## config.mk

```make
export PLATFORM = asap7
export DESIGN_NAME = serial_bus_master_port
export DESIGN_NICKNAME = d
export VERILOG_FILES = /design/src/rtl/serial_bus_master_port.sv
export SDC_FILE = /design/constraint.sdc
export NUM_CORES = 1
export LEC_CHECK = 0
export BUFFER_PORTS_ARGS = -buffer_cell BUFx2_ASAP7_75t_R
export CAP_MARGIN = 20
export CORE_ASPECT_RATIO = 2
export CORE_UTILIZATION = 45
export CORNER = TC
export DETAILED_ROUTE_END_ITERATION = 7
export PLACE_DENSITY_LB_ADDON = 0.1
export SLEW_MARGIN = 30
export SYNTH_ARGS = -nofsm -noshare
export SYNTH_HDL_FRONTEND = slang
export SYNTH_SLANG_ARGS = --single-unit
```

## constraint.sdc

```tcl
# times in ps, capacitances in fF
create_clock -name clk -period 300 [get_ports clk]
set_input_delay 30 -clock clk [delete_from_list [all_inputs] [get_ports clk]]
set_output_delay 30 -clock clk [all_outputs]
set_load 2 [all_outputs]
```

## src/rtl/serial_bus_master_port.sv

```systemverilog
// Master side of the single-wire serial bus: requests the slave, waits for its ready reply,
// then shifts address, mode and write data out (or read data in), all LSB first.
module serial_bus_master_port #(
  parameter int ADDR_W  = 12,
  parameter int DATA_W  = 8,
  parameter int GUARD   = 4,
  parameter int TIMEOUT = 1024
) (
  input  logic              clk,
  input  logic              rstn,
  input  logic              i_req_valid,
  output logic              o_req_ready,
  input  logic              i_req_write,
  input  logic [ADDR_W-1:0] i_req_addr,
  input  logic [DATA_W-1:0] i_req_wdata,
  output logic              o_rsp_valid,
  output logic [DATA_W-1:0] o_rsp_rdata,
  output logic              o_rsp_err,
  output logic              o_bus_tx,
  input  logic              i_bus_rx,
  output logic [3:0]        o_state
);

  localparam int CNT_MAX = (ADDR_W > TIMEOUT) ? ADDR_W : TIMEOUT;
  localparam int CNT_W   = $clog2(CNT_MAX + 1);

  typedef enum logic [3:0] {
    S_IDLE  = 4'd0,
    S_REQ   = 4'd1,
    S_GUARD = 4'd2,
    S_ADDR  = 4'd3,
    S_MODE  = 4'd4,
    S_WDATA = 4'd5,
    S_RDATA = 4'd6,
    S_DONE  = 4'd7
  } state_t;

  state_t              r_state, w_state_next;
  logic [CNT_W-1:0]    r_cnt, w_cnt_next;
  logic                r_write, w_write_next;
  logic [ADDR_W-1:0]   r_addr, w_addr_next;
  logic [DATA_W-1:0]   r_data, w_data_next;
  logic                r_bus_tx, w_bus_tx_next;
  logic                r_req_ready, w_req_ready_next;
  logic                r_rsp_valid, w_rsp_valid_next;
  logic [DATA_W-1:0]   r_rsp_rdata, w_rsp_rdata_next;
  logic                r_rsp_err, w_rsp_err_next;

  // Every output is registered, so bus_tx is computed one cycle ahead of the phase it belongs to.
  always_comb begin
    w_state_next     = r_state;
    w_cnt_next       = r_cnt;
    w_write_next     = r_write;
    w_addr_next      = r_addr;
    w_data_next      = r_data;
    w_bus_tx_next    = 1'b1;
    w_rsp_valid_next = 1'b0;
    w_rsp_rdata_next = r_rsp_rdata;
    w_rsp_err_next   = r_rsp_err;
    case (r_state)
      S_IDLE: begin
        if (i_req_valid) begin
          w_state_next  = S_REQ;
          w_cnt_next    = '0;
          w_write_next  = i_req_write;
          w_addr_next   = i_req_addr;
          w_data_next   = i_req_wdata;
          w_bus_tx_next = 1'b0;
        end
      end
      S_REQ: begin
        if (!i_bus_rx) begin
          w_state_next = S_GUARD;
          w_cnt_next   = '0;
        end else if (r_cnt == CNT_W'(TIMEOUT - 1)) begin
          w_state_next     = S_DONE;
          w_rsp_valid_next = 1'b1;
          w_rsp_rdata_next = '0;
          w_rsp_err_next   = 1'b1;
        end else begin
          w_cnt_next    = r_cnt + 1'b1;
          w_bus_tx_next = 1'b0;
        end
      end
      S_GUARD: begin
        if (r_cnt == CNT_W'(GUARD - 2)) begin
          w_state_next  = S_ADDR;
          w_cnt_next    = '0;
          w_bus_tx_next = r_addr[0];
          w_addr_next   = r_addr >> 1;
        end else begin
          w_cnt_next = r_cnt + 1'b1;
        end
      end
      S_ADDR: begin
        if (r_cnt == CNT_W'(ADDR_W - 1)) begin
          w_state_next  = S_MODE;
          w_bus_tx_next = r_write;
        end else begin
          w_cnt_next    = r_cnt + 1'b1;
          w_bus_tx_next = r_addr[0];
          w_addr_next   = r_addr >> 1;
        end
      end
      S_MODE: begin
        w_cnt_next = '0;
        if (r_write) begin
          w_state_next  = S_WDATA;
          w_bus_tx_next = r_data[0];
          w_data_next   = r_data >> 1;
        end else begin
          w_state_next = S_RDATA;
        end
      end
      S_WDATA: begin
        // One extra idle-high bit time after the last data bit lets the slave return to idle.
        if (r_cnt == CNT_W'(DATA_W)) begin
          w_state_next     = S_DONE;
          w_rsp_valid_next = 1'b1;
          w_rsp_rdata_next = '0;
          w_rsp_err_next   = 1'b0;
        end else begin
          w_cnt_next = r_cnt + 1'b1;
          if (r_cnt != CNT_W'(DATA_W - 1)) begin
            w_bus_tx_next = r_data[0];
            w_data_next   = r_data >> 1;
          end
        end
      end
      S_RDATA: begin
        // The slave's first data bit arrives one cycle after the turnaround cycle.
        if (r_cnt == CNT_W'(DATA_W)) begin
          w_state_next     = S_DONE;
          w_rsp_valid_next = 1'b1;
          w_rsp_rdata_next = {i_bus_rx, r_data[DATA_W-1:1]};
          w_rsp_err_next   = 1'b0;
        end else begin
          w_cnt_next = r_cnt + 1'b1;
          if (r_cnt != '0) w_data_next = {i_bus_rx, r_data[DATA_W-1:1]};
        end
      end
      S_DONE:  w_state_next = S_IDLE;
      default: w_state_next = S_IDLE;
    endcase
    w_req_ready_next = (w_state_next == S_IDLE);
  end

  always_ff @(posedge clk or negedge rstn) begin
    if (!rstn) begin
      r_state     <= S_IDLE;
      r_cnt       <= '0;
      r_write     <= 1'b0;
      r_addr      <= '0;
      r_data      <= '0;
      r_bus_tx    <= 1'b1;
      r_req_ready <= 1'b1;
      r_rsp_valid <= 1'b0;
      r_rsp_rdata <= '0;
      r_rsp_err   <= 1'b0;
    end else begin
      r_state     <= w_state_next;
      r_cnt       <= w_cnt_next;
      r_write     <= w_write_next;
      r_addr      <= w_addr_next;
      r_data      <= w_data_next;
      r_bus_tx    <= w_bus_tx_next;
      r_req_ready <= w_req_ready_next;
      r_rsp_valid <= w_rsp_valid_next;
      r_rsp_rdata <= w_rsp_rdata_next;
      r_rsp_err   <= w_rsp_err_next;
    end
  end

  assign o_req_ready = r_req_ready;
  assign o_rsp_valid = r_rsp_valid;
  assign o_rsp_rdata = r_rsp_rdata;
  assign o_rsp_err   = r_rsp_err;
  assign o_bus_tx    = r_bus_tx;
  assign o_state     = r_state;

endmodule
```

==> flow_summary.toml, run 1 <==
[status]
status = "finished, final reports clean"

[clock_tree]
cts-root-buf = "BUFx4"
cts_tree = "built"
post-cts-setup-buffer-count = 0
cts_made_buffers = 5
cts_max_level = 2
path_clk_slew_ps = 28
clk_path_buf_depth = 2
cts.sinks = 47
clkLatencyLatePin_ps = 59

[place]
dp_slack_ps = 5.49
gp_congestion = 0.533
io_buffers = 39
dpl.hpwl_um = 727

[floorplanning]
core.rowCount = 50
core_area_um2 = 92.6
die_width_um = 8.89
die-area_um2 = 140
die_y_um = 15.8
io_pins = 41
initial_core_util_pct = 46.2

[cells_and_area]
diodes = 0
final_util_pct = 57.1
nNetsFinal = 452
drive_gt1_share_pct = 32.5
area_growth_pct = 23.6

[route]
via_per_inst = 6.54
routedWlPerCell_um = 1.82
drc = 0
drt-total-wl_um = 962
ant_nets = 0
vias = 3451
wl_m4_um = 63
drt_iter0_markers = 49
drt_pass1_iterations = 4
m3_length_um = 567
m2_length_um = 296

[timing]
setup_viol = 0
hold_viol = 0
clock_skew_ps = 3.86
rsz0062_at_grt = "yes"
min_period_ps = 299
period_share_pct = 99.6
slew_violations = 0
worstMarginPinSlew_ps = 65.6
slew_headroom_pct = 79.5
fin_ws_ps = 1.15
fmax_mhz = 3350

[power_and_ir_drop]
leakagePower_nw = 38.5
p_per_area_nw_per_um2 = 17000
power.share.clock_pct = 12.4
peakVddDrop_uv = 4710
power_mw = 0.899
pwr-share-seq_pct = 30.8
swShare_pct = 42.0
pwr-share-comb_pct = 56.8
power.internal_mw = 0.521
power.switching_mw = 0.378

[grt]
track_usage_pct = 8.69
grt_max_degree = 23
grt_first_pass_wirelength_um = 1540
overflow = 0
first_global_vias = 3253

[synthesis]
synth.most_common_cell = "DFFASRHQNx1"
ys_top_cells_by_area = "DFFASRHQNx1, OR3x1, OA21x2"
syn_inst = 321
synth_top_cell_by_area = "DFFASRHQNx1"
synth-async-reset-ratio_pct = 100
yosys-top-cells-count = "DFFASRHQNx1, INVx1, OR3x1"
netlist_area_um2 = 42.7
yosysWarningCount = 1
ys_seq_area_share_pct = 41.7
synth_cell_type_count = 36
postSynthAreaPerCell_um2 = 0.133
synthFlopType = "DFFASRHQNx1"
synth-seq-cells = 47
netlist.area_leader.share_pct = 41.7

[critical_path]
setup.worst_path.start_class = "register"
cp_max_fo = 11
crit_arrival_ps = 353
end_kind = "register"
r2r-start = "r_cnt[2]$_DFFE_PN0P_"
cp.required_ps = 354
path_class = "reg2reg"
critPathLaunch = "r_cnt[2]$_DFFE_PN0P_"

[hold_path]
hp-class = "in2reg"
min_from = "i_req_write"

[job]
drv_cap = 0
layout make-up:
class                      count  area [um2]
multi-input combinational    210        21.3
timing repair buffer          73        5.95
sequential                    47        17.8
tie                           48        2.10
clock buffer                   6       0.714
tap                          100        2.92
inverter                      42        1.90
clock inverter                 2       0.175
fill                         524        39.7
timing repair:
action                                  4_1_cts  5_1_grt
hold buffers                                  5        1
resized for setup                             0        2
endpoints found under the setup margin        0       28
hold endpoints to repair                     17        1
power by group through the flow:
stage | combinational, mW | sequential (mW) | clock [mW]
2_1_floorplan | 0.424 | 0.275 | 0
3_3_place_gp | 0.502 | 0.282 | 0
3_5_place_dp | 0.505 | 0.282 | 0
4_1_cts | 0.508 | 0.277 | 0.114
5_1_grt | 0.535 | 0.281 | 0.120
6_report | 0.511 | 0.277 | 0.111
final timing paths:
kind                                         endpoint  cells after the start  slack (ps)
worst min-delay path              r_write$_DFFE_PN0P_                      3           5
worst max-delay path             r_cnt[9]$_DFFE_PN0P_                      5           1
worst max register to register   r_cnt[9]$_DFFE_PN0P_                      5           1
worst min register to register  r_addr[3]$_DFFE_PN0P_                      1          57
min in group asynchronous       o_req_ready$_DFF_PN1_                      4          11
max in group asynchronous        o_state[2]$_DFF_PN0_                      5         227
cells in the final DEF (no fill, tap or decap), drive strengths merged, types with 6 or more instances in the layout:
cell / netlist / final
AND3: 22 / 22
OA21: 22 / 22
OR4: 9 / 9
TIEHI: 1 / 47
OA211: 6 / 6
AND4: 17 / 17
INV: 42 / 44
NOR2: 10 / 10
OR3: 30 / 30
AND2: 14 / 14
BUF: 20 / 79
AO21: 15 / 15
DFFASRHQN: 47 / 47
AO221: 10 / 10
NAND2: 20 / 20
AOI21: 11 / 11
kinds of logic (layout without fill, tap and decap cells):
| family | after synthesis | in the layout | share of synthesized area [%] |
|---|---|---|---|
| buffers and inverters | 62 | 123 | 8.36 |
| xor gates and xnor gates | 1 | 1 | 0.375 |
| and+or+nand+nor | 134 | 134 | 29.1 |
| other | 2 | 48 | 0.205 |
| adders and majority gates | 1 | 1 | 0.307 |
| DFF | 47 | 47 | 41.7 |
| AOI/OAI and AO/OA | 74 | 74 | 20.0 |
layer usage:
layer | GRT usage (%) | vias up | part of all wire, %
M7 | 0 | - | 0
M6 | 0 | 0 | 0
M5 | 2.87 | 0 | 3.5
M4 | 1.75 | 33 | 6.5
M3 | 21.2 | 189 | 59
M2 | 15.7 | 1930 | 31
M1 | - | 1299 | -
metrics by stage:
stage               setup TNS, ps  hold WS, ps  area [um2]  cells
global placement                0         43.1        51.4    513
detailed placement              0         43.7        51.4    513
CTS                             0        0.609        52.7    526
finish                          0         5.37        52.8    528
global route                -19.1         2.44        52.8    528
floorplan                       0         3.33        44.8    367
worst max-delay path, cell delays in order, from the launching register on:
cell	delay, ps
DFFASRHQNx1	87
OR3x2	58
OR2x2	35
OA33x2	40
AND4x2	32
AO221x1	37
sequential cells by signal (all words and copies together), names as in the netlist:
| signal | flops |
|---|---|
| o_req_ready | 1 |
| o_rsp_valid | 1 |
| r_write | 1 |
| r_cnt | 11 |
| o_bus_tx | 1 |
| o_rsp_rdata | 8 |
| o_state | 3 |
| o_rsp_err | 1 |
| r_data | 8 |
| r_addr | 12 |
No activity file was read; power rests on OpenSTA's default activity.
==> run 2, diff against run 1 <==
--- a/config.mk
+++ b/config.mk
@@ -8,7 +8,7 @@
 export BUFFER_PORTS_ARGS = -buffer_cell BUFx2_ASAP7_75t_R
 export CAP_MARGIN = 20
 export CORE_ASPECT_RATIO = 2
-export CORE_UTILIZATION = 45
+export CORE_UTILIZATION = 53
 export CORNER = TC
 export DETAILED_ROUTE_END_ITERATION = 7
 export PLACE_DENSITY_LB_ADDON = 0.1
==> run 2 against run 1 <==
Effect of this change: via count grew 1.3%; count of clock-buffer cells in the layout unchanged; combinational power is 8.6% higher; final cell count stayed put; global-route usage grew 1.2 points; fmax up 0.31%; largest power group unchanged; sequential share of layout area shrank 0.54 points; non-clock buffer count increased by 7; worst setup slack better by 0.93 ps; clock skew up 0.087 ps.
==> flow_summary.toml, run 2 (synthesis results as in run 1) <==
[status]
status = "finished, final reports clean"

[floorplanning]
io_pins = 41
core.rowCount = 46
core_area_um2 = 78.5
die-area_um2 = 123
initial_core_util_pct = 54.5
die_y_um = 14.7
die_width_um = 8.35

[timing]
hold_viol = 0
setup_viol = 0
worstMarginPinSlew_ps = 119
fin_setup_tns_ps = 0
clock_skew_ps = 3.95
rsz0062_at_grt = "yes"
whs_ps = 0.530
slew_headroom_pct = 62.8
min_period_ps = 298
slew_violations = 0
fin_ws_ps = 2.08
fmax_mhz = 3360
period_share_pct = 99.3

[grt]
overflow = 0
grt_first_pass_wirelength_um = 1510
grt_max_degree = 28
first_global_vias = 3213
track_usage_pct = 9.93

[route]
drt_pass1_iterations = 4
via_per_inst = 6.62
drt-total-wl_um = 988
ant_nets = 0
routedWlPerCell_um = 1.87
drt_iter0_markers = 90
drc = 0
vias = 3495

[place]
dpl.hpwl_um = 744
dp_slack_ps = 6.01
io_buffers = 39
gp_congestion = 0.566

[cells_and_area]
area_growth_pct = 25.6
drive_gt1_share_pct = 33.0
nNetsFinal = 460
largest_reg_flops = 12
mostFrequentLayoutCells = "DFFASRHQNx1, TIEHIx1, BUFx2"
final_util_pct = 68.4
top_regs = "r_addr: 12 flops, r_cnt: 11 flops"
largest_register = "r_addr"
diodes = 0

[clock_tree]
cts_tree = "built"
cts_max_level = 2
clkLatencyLatePin_ps = 59
clk_path_buf_depth = 2
path_clk_slew_ps = 29
cts-root-buf = "BUFx4"
cts.sinks = 47
cts_made_buffers = 5

[job]
drv_cap = 0

[power_and_ir_drop]
leakagePower_nw = 40.6
peakVddDrop_uv = 4840
power_mw = 0.942
p_per_area_nw_per_um2 = 17500

[hold_path]
hp-class = "in2async"

[critical_path]
cp-endpoint = "o_rsp_rdata[2]$_DFFE_PN0P_"
crit_arrival_ps = 341
rrSetupSlack_ps = 2
end_kind = "register"
cp.required_ps = 343
r2r-start = "o_state[1]$_DFF_PN0_"
critPathLaunch = "o_state[1]$_DFF_PN0_"
rr_worst_depth = 7
path_class = "reg2reg"
setup.worst_path.start_class = "register"
cp_max_fo = 10
timing.rr.end = "o_rsp_rdata[2]$_DFFE_PN0P_"
==> run 2: per-stage QoR <==
stage	instances	area (um2)
CTS	520	52.8
finish	528	53.7
detailed placement	509	51.6
floorplan	367	44.8
global route	528	53.7
global placement	509	51.6
==> run 2: power by group <==
part | switching [mW] | total, mW | internal [mW]
Combinational | 0.288 | 0.555 | 0.266
Clock | 0.0645 | 0.112 | 0.0475
Sequential | 0.0378 | 0.275 | 0.237
==> run 2: worst min-delay path by stage <==
stage,start,end,cells past startpoint
5_1_grt,i_req_write,r_write$_DFFE_PN0P_,3
3_3_place_gp,rstn,o_rsp_valid$_DFF_PN0_,1
2_1_floorplan,rstn,o_bus_tx$_DFF_PN1_,0
6_report,rstn,o_rsp_valid$_DFF_PN0_,2
3_5_place_dp,rstn,o_rsp_valid$_DFF_PN0_,1
4_1_cts,rstn,o_rsp_valid$_DFF_PN0_,2
==> run 2: repair_timing <==
action	CTS	global route
hold buffers	3	0
endpoints found under the setup margin	0	18
hold endpoints to repair	26	0
gates resized for setup	0	3
setup buffers	0	7
==> run 2: critical path, stage by stage (launching register included) <==
cell and delay (ps):
DFFASRHQNx1 69, BUFx6f 29, XOR2x2 37, AND4x1 36, AO32x1 37, BUFx6f 26
AND3x1 26, AO21x1 17
==> run 2: per-layer routing <==
layer  wire length (um)  GRT usage (%)  up-vias
M1                    -              -     1318
M2                  279           17.1     1902
M3                  590           24.9      234
M4                   69           1.83       41
M5                   48           3.52        0
M6                    0              0        0
M7                    0              0        -
==> run 2: area by class of cell <==
cell class	count	area (um2)
clock buffer	6	0.714
clock inverter	2	0.175
fill	451	24.8
inverter	42	1.87
multi-input combinational	211	21.5
sequential	47	17.8
tap	92	2.68
tie	48	2.10
timing repair buffer	80	6.88
==> run 3, diff against run 2 <==
==> constraint.sdc (replaced) <==
# times in ps, capacitances in fF
create_clock -name clk -period 265 [get_ports clk]
set_input_delay 26.5 -clock clk [delete_from_list [all_inputs] [get_ports clk]]
set_output_delay 26.5 -clock clk [all_outputs]
set_load 2 [all_outputs]
==> run 3 against run 2 <==
Effect of this change: the flow now finishes with violations (setup timing); combinational power increased by 30%; die area stayed put; flip-flop and latch count stayed put; register-to-register slack worse by 23 ps; critical path depth stayed put; fmax is 4.2% higher; total power grew 22%; first-iteration DRC count increased by 2.2%; utilization up 5.7 points; routed wire length grew 6.7%; global-route usage rose by 1.2 points; largest power group unchanged; highest routed layer unchanged.
==> flow_summary.toml, run 3 (synthesis results as in run 1) <==
[floorplanning]
core.rowCount = 46
die_y_um = 14.7
die-area_um2 = 123
core_area_um2 = 78.5
die_width_um = 8.35
initial_core_util_pct = 54.5
io_pins = 41

[route]
drt_pass1_iterations = 4
ant_nets = 0
drt-total-wl_um = 1050
drt_iter0_markers = 92
via_per_inst = 6.41
vias = 3595
drc = 0
routedWlPerCell_um = 1.88

[clock_tree]
cts_made_buffers = 5
path_clk_slew_ps = 31
clkLatencyLatePin_ps = 60
cts-root-buf = "BUFx4"
cts_max_level = 2
clk_path_buf_depth = 2
cts_tree = "built"
cts.sinks = 47

[hold_path]
hp-class = "in2reg"

[status]
violations = "setup timing"
status = "complete, but fails checks"

[cells_and_area]
fill_cells = 436
mostFrequentLayoutCells = "BUFx3, DFFASRHQNx1, TIEHIx1"
final_cell_area_um2 = 58.2
diodes = 0
largest_reg_flops = 12
top_regs = "r_addr: 12 flops, r_cnt: 11 flops"
area_growth_pct = 36.1
final_common_cell = "BUFx3"
nNetsFinal = 493
drive_gt1_share_pct = 40.9
largest_register = "r_addr"

[timing]
fmax_mhz = 3500
fin_ws_ps = -21.0
rsz0062_at_grt = "yes"
fin_setup_tns_ps = -661
setup_viol = 42
clock_skew_ps = 4.96
hold_viol = 0
period_share_pct = 108
slew_headroom_pct = 53.7
worstMarginPinSlew_ps = 148
slew_violations = 0
min_period_ps = 286

[grt]
track_usage_pct = 11.1
grt_first_pass_wirelength_um = 1680
first_global_vias = 3541
overflow = 0
grt_max_degree = 33

[power_and_ir_drop]
p_per_area_nw_per_um2 = 19800
peakVddDrop_uv = 5260
power.switching_mw = 0.475
leakagePower_nw = 49.0
pwr-share-seq_pct = 27.0
swShare_pct = 41.3
power.internal_mw = 0.675
pwr-share-comb_pct = 62.8
power.share.clock_pct = 10.2

[critical_path]
path_class = "reg2reg"
crit_slowest_cell = "DFFASRHQNx1"
crit_arrival_ps = 328
cp_max_fo = 10
end_kind = "register"
crit_chain = "AND4x2 -> BUFx3 -> AND2x4 -> AO32x1 -> BUFx6f -> AND3x1 -> AO21x1"
worst-path-buf-inv = 2
cp_top_family = "simple AND/OR/NAND/NOR gates"
setup.worst_path.start_class = "register"
slowest_delay_ps = 71
cp.required_ps = 307

[place]
placed_cell_area_um2 = 55.2
dpl.hpwl_um = 806
io_buffers = 39
gp_congestion = 0.557

[job]
drv_cap = 0
run 3: cell count changes in the layout (fill, tap and decap cells not counted), moves of 3 or more:
cell    change
INVx1       -3
INVx3       +3
AND3x1      -3
BUFx3      +22
BUFx6f      +9
run 3: final cells by class:
type | count | area, um2 | area share, %
inverters | 42 | 1.94 | 3.33
clock buffers | 5 | 0.510 | 0.877
flip-flops and latches | 47 | 17.8 | 30.6
well taps | 92 | 2.68 | 4.61
repair buffers | 113 | 10.4 | 17.9
tie cells | 48 | 2.10 | 3.61
multi-input cells | 211 | 22.4 | 38.5
clock inverters | 3 | 0.292 | 0.501
run 3: worst min-delay path: stages:
cell and delay (ps):
BUFx2 15, BUFx2 17, AO21x1 20
run 3: metal layers:
| metal | global-route usage, % | routed length [um] | vias to the layer above | part of all wire (%) |
|---|---|---|---|---|
| M7 | 0 | 0 | - | 0 |
| M6 | 0 | 0 | 0 | 0 |
| M5 | 4.01 | 50 | 0 | 4.7 |
| M4 | 2.04 | 65 | 49 | 6.2 |
| M3 | 27.8 | 638 | 191 | 61 |
| M2 | 19.0 | 300 | 1972 | 28 |
| M1 | - | - | 1383 | - |
run 3: power groups by stage:
stage	combinational (mW)	sequential, mW	clock (mW)
finish	0.722	0.311	0.117
global route	0.750	0.314	0.123
CTS	0.703	0.311	0.118
detailed placement	0.654	0.317	0
global placement	0.649	0.315	0
floorplan	0.502	0.313	0
run 3: per-stage QoR:
step	worst slack [ps]	cells	utilization [%]	hold slack [ps]	power, mW
floorplan	-27.3	367	-	-0.168	0.815
global placement	-22.5	541	70.4	52.0	0.964
detailed placement	-22.7	541	70.4	52.6	0.971
CTS	-18.1	559	73.5	1.06	1.13
global route	-27.1	561	74.1	0.650	1.19
finish	-21.0	561	74.1	1.67	1.15
run 3: worst paths after layout:
check                      cells after the start                          to  slack (ps)                  start
setup / recovery                               7  o_rsp_rdata[2]$_DFFE_PN0P_         -21   r_cnt[4]$_DFFE_PN0P_
hold / removal                                 3         r_write$_DFFE_PN0P_           2            i_req_write
setup reg to reg                               7  o_rsp_rdata[2]$_DFFE_PN0P_         -21   r_cnt[4]$_DFFE_PN0P_
hold reg to reg                                1       r_addr[7]$_DFFE_PN0P_          57  r_addr[7]$_DFFE_PN0P_
max in group asynchronous                      3        r_cnt[6]$_DFFE_PN0P_         172                   rstn
min in group asynchronous                      2  o_rsp_rdata[2]$_DFFE_PN0P_           5                   rstn
run 3: what timing repair did:
item,in CTS,in global routing
cloned,3,0
setup buffers,5,3
endpoints found under the setup margin,42,43
resized for setup,14,6
hold buffers,3,0
hold endpoints to repair,30,0
pin swaps,26,24
